`config.mk`:
```
export PLATFORM = ihp-sg13g2
export DESIGN_NAME = gtp_gmii_rx_align
export DESIGN_NICKNAME = d
export VERILOG_FILES = /design/src/rtl/gtp_gmii_rx_align_pkg.sv /design/src/rtl/gtp_gmii_rx_align_comma_lock.sv /design/src/rtl/gtp_gmii_rx_align.sv
export SDC_FILE = /design/constraint.sdc
export NUM_CORES = 1
export LEC_CHECK = 0
export ABC_AREA = 1
export BUFFER_PORTS_ARGS = -buffer_cell sg13g2_buf_4
export CAP_MARGIN = 20
export CORE_ASPECT_RATIO = 0.9
export CORE_MARGIN = 20
export CORE_UTILIZATION = 53
export DETAILED_ROUTE_END_ITERATION = 10
export MAX_ROUTING_LAYER = Metal4
export PLACE_DENSITY = 0.87
export SETUP_SLACK_MARGIN = 0.15
export SLEW_MARGIN = 0
export SYNTH_ARGS = -nofsm -noshare
export SYNTH_HDL_FRONTEND = slang
export SYNTH_SLANG_ARGS = --single-unit
```
`constraint.sdc`:
```
create_clock -name gmii_rx_clk -period 1 [get_ports gmii_rx_clk]
set_input_delay 0.05 -clock gmii_rx_clk [delete_from_list [all_inputs] [get_ports gmii_rx_clk]]
set_output_delay 0.05 -clock gmii_rx_clk [all_outputs]
set_load 0.02 [all_outputs]
```
`src/rtl/gtp_gmii_rx_align_pkg.sv`:
```
// Shared constants, FSM encoding and comma detection for the GTP->GMII RX gearbox.
package gtp_gmii_rx_align_pkg;

    localparam logic [9:0] K28P = 10'h17C;
    localparam logic [9:0] K28N = 10'h283;

    typedef enum logic [1:0] {
        ST_HUNT  = 2'd0,
        ST_CHECK = 2'd1,
        ST_LOCK  = 2'd2
    } lock_state_e;

    function automatic logic is_comma(input logic [9:0] sym);
        return (sym == K28P) || (sym == K28N);
    endfunction

endpackage

```
`src/rtl/gtp_gmii_rx_align_comma_lock.sv`:
```
// Comma-half lock FSM: picks which half of the GTP word carries K28.5 and
// reports that choice (cand_o) once it has been stable for LOCK_CNT commas.
module gtp_gmii_rx_align_comma_lock
    import gtp_gmii_rx_align_pkg::*;
#(
    parameter int LOCK_CNT   = 3,
    parameter int UNLOCK_CNT = 4
) (
    input  logic clk_i,
    input  logic rst_n_i,
    input  logic stb_i,
    input  logic c_lo_i,
    input  logic c_hi_i,
    output logic cand_o,
    output logic locked_o,
    output logic realign_o
);

    localparam logic [3:0] LOCK_N   = LOCK_CNT[3:0];
    localparam logic [3:0] UNLOCK_N = UNLOCK_CNT[3:0];

    lock_state_e state_q;
    logic        cand_q;
    logic        locked_q;
    logic        realign_q;
    logic [3:0]  cnt_q;
    logic [3:0]  bad_q;
    logic        single;

    // A word with commas in both halves is illegal and never selects a half.
    assign single = c_lo_i ^ c_hi_i;

    // Lock state machine, advanced only on new GTP words.
    always_ff @(posedge clk_i) begin
        if (!rst_n_i) begin
            state_q   <= ST_HUNT;
            cand_q    <= 1'b0;
            locked_q  <= 1'b0;
            realign_q <= 1'b0;
            cnt_q     <= 4'd0;
            bad_q     <= 4'd0;
        end else begin
            realign_q <= 1'b0;
            if (stb_i) begin
                case (state_q)
                    ST_HUNT: begin
                        if (single) begin
                            cand_q    <= c_hi_i;
                            realign_q <= (c_hi_i != cand_q);
                            cnt_q     <= 4'd1;
                            if (LOCK_N == 4'd1) begin
                                state_q  <= ST_LOCK;
                                locked_q <= 1'b1;
                            end else begin
                                state_q <= ST_CHECK;
                            end
                        end
                    end
                    ST_CHECK: begin
                        if (single) begin
                            if (c_hi_i == cand_q) begin
                                cnt_q <= cnt_q + 4'd1;
                                if (cnt_q + 4'd1 == LOCK_N) begin
                                    state_q  <= ST_LOCK;
                                    locked_q <= 1'b1;
                                end
                            end else begin
                                cand_q    <= c_hi_i;
                                realign_q <= 1'b1;
                                cnt_q     <= 4'd1;
                            end
                        end
                    end
                    ST_LOCK: begin
                        if (single && (c_hi_i == cand_q)) begin
                            bad_q <= 4'd0;
                        end else if (c_lo_i || c_hi_i) begin
                            if (bad_q + 4'd1 == UNLOCK_N) begin
                                state_q  <= ST_HUNT;
                                locked_q <= 1'b0;
                                bad_q    <= 4'd0;
                                cnt_q    <= 4'd0;
                            end else begin
                                bad_q <= bad_q + 4'd1;
                            end
                        end
                    end
                    default: begin
                        state_q  <= ST_HUNT;
                        locked_q <= 1'b0;
                        cnt_q    <= 4'd0;
                        bad_q    <= 4'd0;
                    end
                endcase
            end
        end
    end

    assign cand_o    = cand_q;
    assign locked_o  = locked_q;
    assign realign_o = realign_q;

endmodule

```
`src/rtl/gtp_gmii_rx_align.sv`:
```
// RX half of the GTP<->GMII 2:1 gearbox: re-pairs 20-bit GTP words on the
// comma boundary and emits one aligned 10-bit symbol per gmii_rx_clk.
module gtp_gmii_rx_align
    import gtp_gmii_rx_align_pkg::*;
#(
    parameter int DW         = 10,
    parameter int LOCK_CNT   = 3,
    parameter int UNLOCK_CNT = 4
) (
    input  logic            gmii_rx_clk,
    input  logic            rst_n,
    input  logic [2*DW-1:0] gtp_rxd,
    input  logic            gtp_word_stb,
    output logic [DW-1:0]   gmii_rxd,
    output logic            locked,
    output logic            slot,
    output logic            realign,
    output logic            stb_err
);

    logic [DW-1:0]   rxd_q, rxd_d;
    logic [2*DW-1:0] hold_q, hold_d;
    logic            ph_q, ph_d;
    logic            armed_q, armed_d;
    logic            stb_err_q, stb_err_d;
    logic            c_lo, c_hi;
    logic            cand;

    assign c_lo = is_comma(gtp_rxd[DW-1:0]);
    assign c_hi = is_comma(gtp_rxd[2*DW-1:DW]);

    gtp_gmii_rx_align_comma_lock #(
        .LOCK_CNT   (LOCK_CNT),
        .UNLOCK_CNT (UNLOCK_CNT)
    ) u_lock (
        .clk_i     (gmii_rx_clk),
        .rst_n_i   (rst_n),
        .stb_i     (gtp_word_stb),
        .c_lo_i    (c_lo),
        .c_hi_i    (c_hi),
        .cand_o    (cand),
        .locked_o  (locked),
        .realign_o (realign)
    );

    // Symbol mux; cand is still the old slot on the edge that decides a new one.
    always_comb begin
        rxd_d     = rxd_q;
        hold_d    = hold_q;
        ph_d      = 1'b0;
        armed_d   = armed_q;
        stb_err_d = 1'b0;
        if (gtp_word_stb) begin
            hold_d    = gtp_rxd;
            ph_d      = 1'b1;
            armed_d   = 1'b1;
            stb_err_d = ph_q;
            if (cand) begin
                rxd_d = hold_q[2*DW-1:DW];
            end else begin
                rxd_d = gtp_rxd[DW-1:0];
            end
        end else if (ph_q) begin
            if (cand) begin
                rxd_d = hold_q[DW-1:0];
            end else begin
                rxd_d = hold_q[2*DW-1:DW];
            end
        end else begin
            stb_err_d = armed_q;
        end
    end

    // Datapath registers; a reset discards any pending second symbol.
    always_ff @(posedge gmii_rx_clk) begin
        if (!rst_n) begin
            rxd_q     <= '0;
            hold_q    <= '0;
            ph_q      <= 1'b0;
            armed_q   <= 1'b0;
            stb_err_q <= 1'b0;
        end else begin
            rxd_q     <= rxd_d;
            hold_q    <= hold_d;
            ph_q      <= ph_d;
            armed_q   <= armed_d;
            stb_err_q <= stb_err_d;
        end
    end

    assign gmii_rxd = rxd_q;
    assign slot     = cand;
    assign stb_err  = stb_err_q;

endmodule

```
==> impl_summary.log, run 1 <==
[metrics] capture point of the worst reg-to-reg path: u_lock.cnt_q[2]$_SDFFE_PN0P_
[metrics] Worst setup startpoint: u_lock.state_q[0]$_SDFFE_PN0P_
[metrics] highest ir drop seen on vdd: 9117 µV
[metrics] final number of setup-violating endpoints: 10
[metrics] run status: finished with violations
[metrics] leakage power: 168.0 nW
[metrics] routed length per placed instance: 22.56 µm
[metrics] total count of hold-check failures in the final report: 0
[metrics] Metal4 wire length: 872 µm
[metrics] start point of the worst hold path: gtp_rxd[8]
[metrics] r2r startpoint: u_lock.state_q[0]$_SDFFE_PN0P_
[metrics] wire length of the first global-routing pass: 17,130 µm
[metrics] GRT Residual Overflow: 0
[metrics] combinational share of power: 13.2%
[metrics] Synth cell types: 28
[metrics] pins over their fanout limit: 0
[metrics] area growth from synthesis to final layout: 44.17%
[metrics] class of the worst hold path: primary input to register
[metrics] cell-internal power: 0.003149 W
[metrics] core box area: 0.008889 mm²
[metrics] Yosys warning count: 1
[metrics] number of standard-cell rows in the floorplan: 23
[metrics] final-report max-slew violation count: 0
[metrics] number of clock sinks: 46
[metrics] worst path arrival time: 1.19 ns
[metrics] crit share post-route: 109.2%
[metrics] post-detail-place hpwl: 8296 µm
[metrics] count of H-tree levels built during CTS: 3
[metrics] pin count of the biggest net entering global routing: 9
[metrics] ranking of synthesized cells by instance count: nand2_1 (67), a21oi_1 (56), dfrbpq_1 (46), inv_1 (35), o21ai_1 (34)
[metrics] number of fill cells in the layout: 324
[metrics] clock tree from TritonCTS: done
[metrics] routed length on Metal2: 6236 µm
[metrics] residual antenna-violating net count after detailed routing: 0
[metrics] TritonRoute pass-1 iters: 4
[metrics] Vias per Instance: 5.715
[metrics] well-tap cell count: 0
[metrics] nets: 570
[metrics] register bit total from synthesis: 46
[metrics] Highest Clock Rate: 915.7 MHz
[metrics] area of the die: 0.01888 mm²
[metrics] placer congestion estimate: 0.6369
[metrics] library cell with the highest instance count after synthesis: nand2_1
[metrics] fraction of power consumed by the clock network: 19.1%
[metrics] clock input transition at the sequential cells of the worst setup and hold paths: 0.05 ns
[metrics] minimum clock period: 1.092 ns
[metrics] Cell Area, Synth: 0.005024 mm²
[metrics] logic depth of the worst register-to-register path: 8
[metrics] net switching power: 0.0007049 W
[metrics] Reg2Reg Setup Slack: -0.09 ns
[metrics] worst max-slew margin expressed relative to the limit: 91.56%
[metrics] sequential fraction of the synthesis area: 44.86%
[metrics] buffer cell driving the clock tree root: buf_4
[metrics] vertical die dimension: 132.4 µm
[metrics] cells after synthesis: 376
[metrics] Layout Skew: 0.007306 ns
[metrics] number of global-route vias before repair: 2,898
[metrics] data required time at the worst endpoint: 1.10 ns
[metrics] worst-path maximum fanout: 5
[metrics] category of the worst setup path capture point: register
[metrics] type of the worst setup path: register to register
[metrics] Vias: 3,126
[metrics] worst skew pair latency: 0.23 ns
[metrics] startpoint types: register
[metrics] number of instances on the worst hold path: 3
[metrics] Iteration-0 DRC Markers: 258
[metrics] horizontal extent of the die: 142.6 µm
[metrics] P per Cell Area: 532.0 mW/mm²
[metrics] Max clock buf depth: 2
[metrics] Non-Filler Cell Area, Final: 0.007243 mm²
[metrics] Final Routed Wirelength: 12,340 µm
[metrics] top cells by area, synth: dfrbpq_1 (45%), a21oi_1 (10%), nand2_1 (9.7%), o21ai_1 (6.1%), nor2_1 (4.2%)
[metrics] sum of negative setup slack: -0.5176 ns
[metrics] ports placed on the boundary: 37
[metrics] share of the synthesized area in the top cell type: 44.86%
[metrics] final standard cell utilization of the core: 81.49%
[metrics] CTS Buf Count: 9
[metrics] sum of Metal3 wire segment lengths after detailed routing: 5233 µm
[metrics] RSZ-0062 raised after global routing: true
[metrics] most common flop cell mapped by yosys: dfrbpq_1
[metrics] sink of the worst hold path: hold_q[8]$_SDFFE_PN0P_
[metrics] post-detailed-route DRC marker count: 0
[metrics] number of diodes added for antenna fixing: 0
[metrics] IO Port Bufs: 36
[metrics] effective utilization at floorplan: 56.52%
[metrics] switching power as a share of total power: 18.29%
[metrics] post-synthesis cell type with the largest combined area: dfrbpq_1
[metrics] placed standard-cell area: 0.006481 mm²
[metrics] reported max-cap violation count: 0
[metrics] pin slew with the least headroom to its limit: 0.2116 ns
[metrics] combined global-route utilization of all metal layers: 10.94%
[metrics] number of antenna violations at the first check in global routing: 0
[metrics] share of layout cells above drive strength 1: 27.06%
[metrics] share of total power in sequential cells: 67.7%
[metrics] Mapped Avg Cell Area: 13.36 µm²
[metrics] failing checks: setup timing
[metrics] slack of the critical path: -0.09202 ns
-- worst max-delay path: stages (launching register included) --
cell,delay [ns]
dfrbpq_1,0.20
buf_1,0.15
inv_1,0.06
nor2_1,0.07
inv_1,0.07
nor2_1,0.15
nand3_1,0.10
nor2b_1,0.10
nor3_2,0.07
-- cell families after synthesis --
group           after synthesis  synth area share, %
simple gates                161                26.94
compound gates              102                18.95
buf+inv                      62                7.946
flops                        46                44.86
xor+xnor                      4                1.156
other cells                   1               0.1445
-- registers in the layout, summed over array words and instances, names as in the netlist --
name and cells:
hold_q 20, ph_q 1, u_lock.cand_o 1, armed_q 1, u_lock.cnt_q 4, u_lock.state_q 2, gmii_rxd 10, u_lock.bad_q 4
u_lock.realign_o 1, stb_err 1, u_lock.locked_o 1
-- cell usage in the layout, fill, tap and decap left out, drive strengths merged --
master       synthesis  final
buf                 18    141
nand2               75     75
a21oi               57     57
tiehi                1     46
dfrbpq              46     46
inv                 44     46
nor2                37     37
o21ai               34     34
nand3               14     14
nor2b               14     14
a22oi               10     10
nor3                 9      9
nand2b               5      5
xnor2                4      4
nor4                 3      3
nand4                2      2
or3                  1      1
and2                 1      1
a21o                 1      1
dlygate4sd3          0      1
-- what timing repair did --
item                                    4_1_cts  5_1_grt
gates resized for setup                      10       73
setup buffers                                 4        6
hold endpoints to repair                      1        0
hold buffers                                  1        0
endpoints found under the setup margin       22       23
pin swaps                                     7       52
-- per-stage QoR --
stage / power, W / hold slack [ns] / cells / setup slack, ns
finish: 0.003854 / 0.02367 / 547 / -0.09202
detailed placement: 0.003052 / 0.2466 / 525 / -0.1432
global placement: 0.003036 / 0.2465 / 525 / -0.1073
CTS: 0.003777 / 0.02320 / 541 / -0.06932
floorplan: 0.002842 / 0.1456 / 421 / 0.02430
global route: 0.003978 / 0.01193 / 547 / -0.1405
-- worst max-delay path by stage --
stage	cells after the start	end	slack (ns)
5_1_grt	8	u_lock.cnt_q[2]$_SDFFE_PN0P_	-0.14
3_5_place_dp	10	u_lock.cnt_q[2]$_SDFFE_PN0P_	-0.14
2_1_floorplan	8	u_lock.cnt_q[2]$_SDFFE_PN0P_	0.02
3_3_place_gp	10	u_lock.bad_q[1]$_SDFFE_PN0P_	-0.11
4_1_cts	9	u_lock.cnt_q[0]$_SDFFE_PN0P_	-0.07
6_report	8	u_lock.cnt_q[2]$_SDFFE_PN0P_	-0.09
-- layer usage --
metal / global-route usage, % / share of wire [%] / vias up
Metal3: 13.13 / 42 / 138
Metal1: - / - / 1565
Metal5: - / 0 / -
Metal2: 18.92 / 51 / 1423
Metal4: 0.1467 / 7.1 / 0
-- power groups by stage --
stage / logic [W] / clock network, W / registers, W
final: 0.000508 / 0.000738 / 0.00261
after global routing: 0.000551 / 0.000817 / 0.00261
after CTS: 0.000421 / 0.000750 / 0.00261
after detailed placement: 0.000415 / 0 / 0.00264
after global placement: 0.000402 / 0 / 0.00263
after floorplan: 0.000194 / 0 / 0.00265
-- area by class of cell --
class | instances | area, µm² | share of cell area, %
flip-flops and latches | 46 | 2261 | 31.21
multi-input cells | 267 | 2562 | 35.37
clock buffers | 9 | 130.6 | 1.804
clock inverters | 2 | 10.89 | 0.1503
inverters | 44 | 330.2 | 4.559
repair buffers | 133 | 1615 | 22.29
tie cells | 46 | 333.8 | 4.609
(Power assumes the default switching activity.)
==> run 2, diff against run 1 <==
--- a/config.mk
+++ b/config.mk
@@ -13,8 +13,8 @@
 export CORE_UTILIZATION = 53
 export DETAILED_ROUTE_END_ITERATION = 10
 export MAX_ROUTING_LAYER = Metal4
-export PLACE_DENSITY = 0.87
-export SETUP_SLACK_MARGIN = 0.15
+export PLACE_DENSITY = 0.78
+export SETUP_SLACK_MARGIN = 0.1
 export SLEW_MARGIN = 0
 export SYNTH_ARGS = -nofsm -noshare
 export SYNTH_HDL_FRONTEND = slang
==> constraint.sdc (replaced) <==
create_clock -name gmii_rx_clk -period 1 [get_ports gmii_rx_clk]
set_input_delay 0.05 -clock gmii_rx_clk [delete_from_list [all_inputs] [get_ports gmii_rx_clk]]
set_output_delay 0.05 -clock gmii_rx_clk [all_outputs]
set_load 0.005 [all_outputs]
==> impl_summary.log, run 2 (synthesis results as in run 1) <==
[metrics] Vias per Instance: 5.246 (-8.2%)
[metrics] Highest Clock Rate: 928.4 MHz (+1.4%)
[metrics] effective utilization at floorplan: 56.52% (unchanged)
[metrics] number of global-route vias before repair: 3,057 (+5.5%)
[metrics] net switching power: 0.0006663 W (-5.5%)
[metrics] wire length of the first global-routing pass: 17,470 µm (+2.0%)
[metrics] RSZ-0062 raised after global routing: true
[metrics] worst skew pair latency: 0.23 ns (about the same)
[metrics] P per Cell Area: 542.2 mW/mm² (+1.9%)
[metrics] pin count of the biggest net entering global routing: 9 (unchanged)
[metrics] clock input transition at the sequential cells of the worst setup and hold paths: 0.05 ns (about the same)
[metrics] crit share post-route: 107.7% (-1.5 points)
[metrics] switching power as a share of total power: 17.69% (-0.61 points)
[metrics] failing checks: setup timing
[metrics] area growth from synthesis to final layout: 38.32%
[metrics] class of the worst hold path: primary input to register
[metrics] number of clock sinks: 46 (unchanged)
[metrics] cell-internal power: 0.003101 W (-1.5%)
[metrics] final standard cell utilization of the core: 78.18% (-3.3 points)
[metrics] data required time at the worst endpoint: 1.10 ns (about the same)
[metrics] well-tap cell count: 0 (unchanged)
[metrics] Total Power Consumption: 0.003768 W (-2.2%)
[metrics] Final Non-Filler Cells: 556 (+1.6%)
[metrics] post-detail-place hpwl: 8441 µm (+1.8%)
[metrics] horizontal extent of the die: 142.6 µm (unchanged)
[metrics] placer congestion estimate: 0.6267 (-1.6%)
[metrics] register bank with the most flops: hold_q
[metrics] worst max-slew margin expressed relative to the limit: 92.69% (+1.1 points)
[metrics] slowest stage delay, CP: 0.19 ns (about the same)
[metrics] run status: finished with violations
[metrics] multi-input combinational cell area: 0.002524 mm² (-1.5%)
[metrics] minimum clock period: 1.077 ns (-0.01492 ns)
[metrics] type of the worst setup path: register to register
[metrics] count of H-tree levels built during CTS: 3 (unchanged)
[metrics] final-report max-slew violation count: 0 (unchanged)
[metrics] routed length per placed instance: 19.29 µm (-14%)
[metrics] highest metal layer with signal wires: Metal4
[metrics] CTS Buf Count: 9 (unchanged)
[metrics] logic depth of the worst register-to-register path: 10 (+2)
[metrics] Vias: 2,917 (-6.7%)
[metrics] category of the worst setup path capture point: register
[metrics] startpoint types: register
[metrics] start point of the worst hold path: rst_n
[metrics] area of the die: 0.01888 mm² (unchanged)
[metrics] Metal4 wire length: 381 µm (-56%)
[metrics] GRT Residual Overflow: 0 (unchanged)
[metrics] r2r startpoint: u_lock.state_q[1]$_SDFFE_PN0P_
[metrics] Reg2Reg Setup Slack: -0.08 ns (about the same)
[metrics] Reg area: 0.002259 mm² (about the same)
[metrics] sum of Metal3 wire segment lengths after detailed routing: 4900 µm (-6.4%)
[metrics] count of placed standard cells including taps: 530 (+0.95%)
[metrics] combined global-route utilization of all metal layers: 11.05% (+0.11 points)
[metrics] number of antenna violations at the first check in global routing: 0 (unchanged)
[metrics] slack of the critical path: -0.07710 ns (+0.01492 ns)
[metrics] number of standard-cell rows in the floorplan: 23 (unchanged)
[metrics] cell with the biggest individual delay on the critical path: dfrbpq_2
[metrics] pins over their fanout limit: 0 (unchanged)
[metrics] fraction of power consumed by the clock network: 19.7% (+0.6 points)
[metrics] vertical die dimension: 132.4 µm (unchanged)
[metrics] clock tree from TritonCTS: done
[metrics] core box area: 0.008889 mm² (unchanged)
[metrics] post-detailed-route DRC marker count: 0 (unchanged)
[metrics] TritonRoute pass-1 iters: 4 (unchanged)
[metrics] nets: 579 (+1.6%)
[metrics] residual antenna-violating net count after detailed routing: 0 (unchanged)
[metrics] final hold slack: 0.01682 ns (-0.006846 ns)
[metrics] worst path arrival time: 1.18 ns (about the same)
[metrics] number of fill cells in the layout: 408 (+26%)
[metrics] Max clock buf depth: 2 (unchanged)
[metrics] most common cell after layout, fill and taps aside: buf_1
[metrics] final number of setup-violating endpoints: 8 (-2)
[metrics] combinational share of power: 11.2% (-2.0 points)
[metrics] commonest cells after routing, fill and taps aside: buf_1 (87), nand2_1 (55), a21oi_1 (50)
[metrics] worst path cell trace: nor2b_2 > buf_8 > nand3_1 > nand2_2 > buf_1 > buf_1 > buf_1 > buf_1 > o21ai_1 > a21oi_1
[metrics] ports placed on the boundary: 37 (unchanged)
[metrics] cell seen most often among critical-path stages: buf_1
[metrics] capture point of the worst reg-to-reg path: u_lock.state_q[0]$_SDFFE_PN0P_
[metrics] sink of the worst hold path: gmii_rxd[0]$_SDFFE_PN0P_
[metrics] Layout Skew: 0.01059 ns (+0.003286 ns)
[metrics] Final Routed Wirelength: 10,730 µm (-13%)
[metrics] share of layout cells above drive strength 1: 24.28% (-2.8 points)
[metrics] sum of negative setup slack: -0.3546 ns (+0.1630 ns)
[metrics] number of instances on the worst hold path: 3 (unchanged)
[metrics] routed length on Metal2: 5446 µm (-13%)
[metrics] number of diodes added for antenna fixing: 0 (unchanged)
[metrics] highest ir drop seen on vdd: 11,830 µV (+30%)
[metrics] max reg flops: 20 (unchanged)
[metrics] Iteration-0 DRC Markers: 231 (-10%)
[metrics] buffer cell driving the clock tree root: buf_4
[metrics] pin slew with the least headroom to its limit: 0.1833 ns (-0.02832 ns)
[metrics] IO Port Bufs: 36 (unchanged)
[metrics] share of total power in sequential cells: 69.1% (+1.4 points)
[metrics] reported max-cap violation count: 0 (unchanged)
[metrics] total count of hold-check failures in the final report: 0 (unchanged)
[metrics] worst-path maximum fanout: 4 (-1)
[metrics] leakage power: 164.5 nW (-2.1%)
==> run 2: power groups by stage <==
stage	Combinational, W	Sequential [W]	Clock [W]
6_report	0.000421	0.00260	0.000742
5_1_grt	0.000469	0.00261	0.000818
4_1_cts	0.000407	0.00261	0.000762
3_5_place_dp	0.000398	0.00264	0
3_3_place_gp	0.000388	0.00263	0
2_1_floorplan	0.000195	0.00263	0
==> run 2: per-stage QoR <==
stage	setup WS (ns)	instance area, µm²
2_1_floorplan	0.02430	5454
3_3_place_gp	-0.1666	6535
3_5_place_dp	-0.1728	6535
4_1_cts	-0.05522	6826
5_1_grt	-0.1475	6949
6_report	-0.07710	6949
==> run 2: worst max path at each step <==
| stage | start | endpoint | slack (ns) | depth (start not counted) |
|---|---|---|---|---|
| 2_1_floorplan | u_lock.state_q[1]$_SDFFE_PN0P_ | u_lock.cnt_q[2]$_SDFFE_PN0P_ | 0.02 | 8 |
| 3_3_place_gp | gtp_rxd[19] | u_lock.locked_o$_SDFFE_PN0P_ | -0.17 | 14 |
| 3_5_place_dp | gtp_rxd[15] | u_lock.locked_o$_SDFFE_PN0P_ | -0.17 | 13 |
| 4_1_cts | u_lock.bad_q[1]$_SDFFE_PN0P_ | u_lock.realign_o$_SDFF_PN0_ | -0.06 | 9 |
| 5_1_grt | u_lock.bad_q[1]$_SDFFE_PN0P_ | u_lock.realign_o$_SDFF_PN0_ | -0.15 | 9 |
| 6_report | u_lock.state_q[1]$_SDFFE_PN0P_ | u_lock.state_q[0]$_SDFFE_PN0P_ | -0.08 | 10 |
==> run 2: repair_timing <==
action,in CTS,in global routing
pin swaps,5,16
setup endpoints to repair,20,21
resized for setup,17,24
endpoints found under the hold margin,2,0
setup buffers,10,4
hold buffers,1,0
==> run 2: area by class of cell <==
type	count	area share, %
inverters	44	4.491
flip-flops and latches	46	32.51
tie cells	46	4.804
clock inverters	2	0.1567
clock buffers	9	1.880
repair buffers	142	19.84
multi-input cells	267	36.32
==> run 2: critical path: cells and delay by family (launching register included) <==
family                 cells  cell delay (ns)
buffers and inverters      5             0.35
AND/OR/NAND/NOR            3             0.26
flip-flops                 1             0.19
AO/OA/AOI/OAI              2             0.13
==> run 2: per-layer routing <==
layer | global-route usage (%) | vias to the layer above
Metal4 | 0 | 0
Metal3 | 13.42 | 73
Metal1 | - | 1576
Metal2 | 19.07 | 1268
Metal5 | - | -
==> run 3, diff against run 2 <==
--- a/config.mk
+++ b/config.mk
@@ -5,7 +5,7 @@
 export SDC_FILE = /design/constraint.sdc
 export NUM_CORES = 1
 export LEC_CHECK = 0
-export ABC_AREA = 1
+export ABC_AREA = 0
 export BUFFER_PORTS_ARGS = -buffer_cell sg13g2_buf_4
 export CAP_MARGIN = 20
 export CORE_ASPECT_RATIO = 0.9
==> impl_summary.log, run 3 <==
[metrics] P per Cell Area: 525.9 mW/mm² (-3.0%)
[metrics] cell with the biggest individual delay on the critical path: dfrbpq_2
[metrics] startpoint types: register
[metrics] number of fill cells in the layout: 382 (-6.4%)
[metrics] leakage power: 154.6 nW (-6.0%)
[metrics] type of the worst setup path: register to register
[metrics] reported max-cap violation count: 0 (unchanged)
[metrics] ranking of synthesized cells by instance count: nand2_1 (66), a21oi_1 (48), dfrbpq_1 (46), nor2_1 (32), o21ai_1 (25)
[metrics] routed length per placed instance: 20.58 µm (+6.7%)
[metrics] Iteration-0 DRC Markers: 142 (-39%)
[metrics] worst skew pair latency: 0.23 ns (about the same)
[metrics] slack of the critical path: -0.1027 ns (-0.02555 ns)
[metrics] CTS Buf Count: 9 (unchanged)
[metrics] data required time at the worst endpoint: 1.11 ns (about the same)
[metrics] count of H-tree levels built during CTS: 3 (unchanged)
[metrics] residual antenna-violating net count after detailed routing: 0 (unchanged)
[metrics] share of layout cells above drive strength 1: 20.78% (-3.5 points)
[metrics] area of the die: 0.01866 mm² (-1.2%)
[metrics] run status: finished with violations
[metrics] ports placed on the boundary: 37 (unchanged)
[metrics] crit share post-route: 110.3% (+2.6 points)
[metrics] TritonRoute pass-1 iters: 4 (unchanged)
[metrics] pin slew with the least headroom to its limit: 0.1781 ns (-0.005249 ns)
[metrics] Highest Clock Rate: 906.9 MHz (-2.3%)
[metrics] top cells by area, synth: dfrbpq_1 (46%), nand2_1 (9.7%), a21oi_1 (8.8%), nor2_1 (4.7%), o21ai_1 (4.6%)
[metrics] cells after synthesis: 352 (-6.4%)
[metrics] library cell with the highest instance count after synthesis: nand2_1
[metrics] Metal4 track utilization from global routing: 0.1481% (+0.15 points)
[metrics] register bank with the most flops: hold_q
[metrics] Cell Area, Synth: 0.004942 mm² (-1.6%)
[metrics] kind of cell adding the most delay to the critical path: compound AO/OA/AOI/OAI gates
[metrics] post-detail-place hpwl: 7920 µm (-6.2%)
[metrics] commonest cells after routing, fill and taps aside: buf_1 (90), nand2_1 (64), buf_4 (48)
[metrics] share of the synthesized area in the top cell type: 45.60% (+0.74 points)
[metrics] class of the worst hold path: primary input to register
[metrics] Vias: 2,914 (-0.10%)
[metrics] failing checks: setup timing
[metrics] horizontal extent of the die: 141.8 µm (-0.59%)
[metrics] combined global-route utilization of all metal layers: 11.36% (+0.31 points)
[metrics] category of the worst setup path capture point: register
[metrics] most common flop cell mapped by yosys: dfrbpq_1
[metrics] clock input transition at the sequential cells of the worst setup and hold paths: 0.05 ns (about the same)
[metrics] most common cell after layout, fill and taps aside: buf_1
[metrics] final number of setup-violating endpoints: 10 (+2)
[metrics] pin count of the biggest net entering global routing: 9 (unchanged)
[metrics] register bit total from synthesis: 46 (unchanged)
[metrics] Vias per Instance: 5.406 (+3.0%)
[metrics] final standard cell utilization of the core: 80.47% (+2.3 points)
[metrics] Metal2 track demand over resource in global routing: 20.34% (+1.3 points)
[metrics] buffer cell driving the clock tree root: buf_4
[metrics] post-detailed-route DRC marker count: 0 (unchanged)
[metrics] number of global-route vias before repair: 2,921 (-4.4%)
[metrics] number of diodes added for antenna fixing: 0 (unchanged)
[metrics] max reg flops: 20 (unchanged)
[metrics] slowest stage delay, CP: 0.21 ns (+0.02 ns)
[metrics] vertical die dimension: 131.6 µm (-0.57%)
[metrics] effective utilization at floorplan: 56.13% (-0.39 points)
[metrics] placed standard-cell area: 0.006383 mm² (-2.3%)
[metrics] Max clock buf depth: 2 (unchanged)
[metrics] Synth cell types: 29 (+3.6%)
[metrics] critical path buffer and inverter count: 1 (-4)
[metrics] Final Non-Filler Cells: 539 (-3.1%)
[metrics] number of standard-cell rows in the floorplan: 23 (unchanged)
[metrics] highest ir drop seen on vdd: 5966 µV (-50%)
[metrics] wire length of the first global-routing pass: 17,500 µm (+0.13%)
[metrics] well-tap cell count: 0 (unchanged)
[metrics] worst path cell trace: nor2b_2 > and2_1 > a221oi_1 > o21ai_1 > buf_1 > nand3b_1 > a21oi_1
[metrics] Mapped Avg Cell Area: 14.04 µm² (+5.1%)
[metrics] Non-Filler Cell Area, Final: 0.007085 mm² (+2.0%)
[metrics] worst max-slew margin expressed relative to the limit: 92.90% (+0.21 points)
[metrics] worst-path maximum fanout: 3 (-1)
[metrics] RSZ-0062 raised after global routing: true
[metrics] final-report max-slew violation count: 0 (unchanged)
[metrics] GRT Residual Overflow: 0 (unchanged)
[metrics] worst path arrival time: 1.21 ns (+0.03 ns)
[metrics] clock tree from TritonCTS: done
[metrics] nets: 562 (-2.9%)
[metrics] minimum clock period: 1.103 ns (+0.02555 ns)
[metrics] post-synthesis cell type with the largest combined area: dfrbpq_1
[metrics] core box area: 0.008805 mm² (-0.94%)
[metrics] total count of hold-check failures in the final report: 0 (unchanged)
[metrics] Final Routed Wirelength: 11,090 µm (+3.4%)
[metrics] sequential fraction of the synthesis area: 45.60% (+0.74 points)
[metrics] number of clock sinks: 46 (unchanged)
[metrics] Layout Skew: 0.007190 ns (-0.003402 ns)
[metrics] pins over their fanout limit: 0 (unchanged)
[metrics] placer congestion estimate: 0.6297 (+0.48%)
[metrics] count of placed standard cells including taps: 506 (-4.5%)
[metrics] area growth from synthesis to final layout: 43.36%
[metrics] global-route layer with the greatest usage: Metal2
[metrics] number of antenna violations at the first check in global routing: 0 (unchanged)
[metrics] IO Port Bufs: 36 (unchanged)
[metrics] Metal3 track utilization from global routing: 13.10% (-0.32 points)
[metrics] Yosys warning count: 1 (unchanged)
-- run 3: changes by cell type after synthesis, moves of 7 or more --
cell,delta
inv_1,-24
nand2b_1,+17
o21ai_1,-9
a21oi_1,-8
inv_2,-8
nand2_2,-8
nor2_2,-8
a22oi_1,-7
-- run 3: cell families (layout without fill, tap and decap cells) --
logic type	after synthesis	in the layout	synth area share, %
mux	4	4	1.505
compound gates	81	81	15.45
other cells	1	46	0.1468
simple gates	182	182	31.50
buf+inv	35	177	4.919
flops	46	46	45.60
xor+xnor	3	3	0.8811
-- run 3: layer usage --
layer | wire (µm) | vias to the layer above
Metal1 | - | 1546
Metal2 | 5688 | 1276
Metal3 | 4782 | 92
Metal4 | 623 | 0
Metal5 | 0 | -
-- run 3: repair_timing --
action | in CTS | in global routing
endpoints found under the setup margin | 24 | 28
pin swaps | 22 | 18
hold buffers | 1 | 0
setup buffers | 15 | 6
endpoints found under the hold margin | 1 | 0
resized for setup | 43 | 28
cloned | 0 | 0
-- run 3: report_power, final --
group          internal (W)  switching [W]
combinational      0.000185       0.000189
clock              0.000337       0.000413
sequential          0.00257      0.0000322
total               0.00309       0.000634
-- run 3: final timing paths --
kind	from	endpoint	slack, ns	cells past startpoint
setup / recovery	u_lock.state_q[1]$_SDFFE_PN0P_	u_lock.state_q[1]$_SDFFE_PN0P_	-0.10	7
hold / removal	gtp_rxd[18]	hold_q[18]$_SDFFE_PN0P_	0.06	4
setup reg to reg	u_lock.state_q[1]$_SDFFE_PN0P_	u_lock.state_q[1]$_SDFFE_PN0P_	-0.10	7
hold reg to reg	hold_q[0]$_SDFFE_PN0P_	hold_q[0]$_SDFFE_PN0P_	0.31	2
-- run 3: area by class of cell --
cell class / instances / area, µm² / share of cell area, %
tie: 46 / 333.8 / 4.712
clock inverter: 2 / 10.89 / 0.1536
timing repair buffer: 155 / 1687 / 23.82
multi-input combinational: 270 / 2596 / 36.65
inverter: 11 / 61.69 / 0.8707
clock buffer: 9 / 130.6 / 1.844
sequential: 46 / 2264 / 31.96
-- run 3: through the flow --
| step | total power (W) | worst slack (ns) | hold slack (ns) | setup TNS, ns |
|---|---|---|---|---|
| after floorplan | 0.002784 | -0.08466 | 0.1558 | -0.3303 |
| after global placement | 0.002962 | -0.2771 | 0.2322 | -2.586 |
| after detailed placement | 0.002973 | -0.3296 | 0.2309 | -3.436 |
| after CTS | 0.003725 | -0.06739 | 0.04441 | -0.2855 |
| after global routing | 0.003851 | -0.1802 | 0.03486 | -1.652 |
| final | 0.003726 | -0.1027 | 0.05507 | -0.7289 |
-- run 3: worst reg2reg max path, delay by kind of cell, from the launching register on --
family	cells	stage delay, ns
flops	1	0.21
simple gates	3	0.28
buf+inv	1	0.10
compound gates	3	0.38
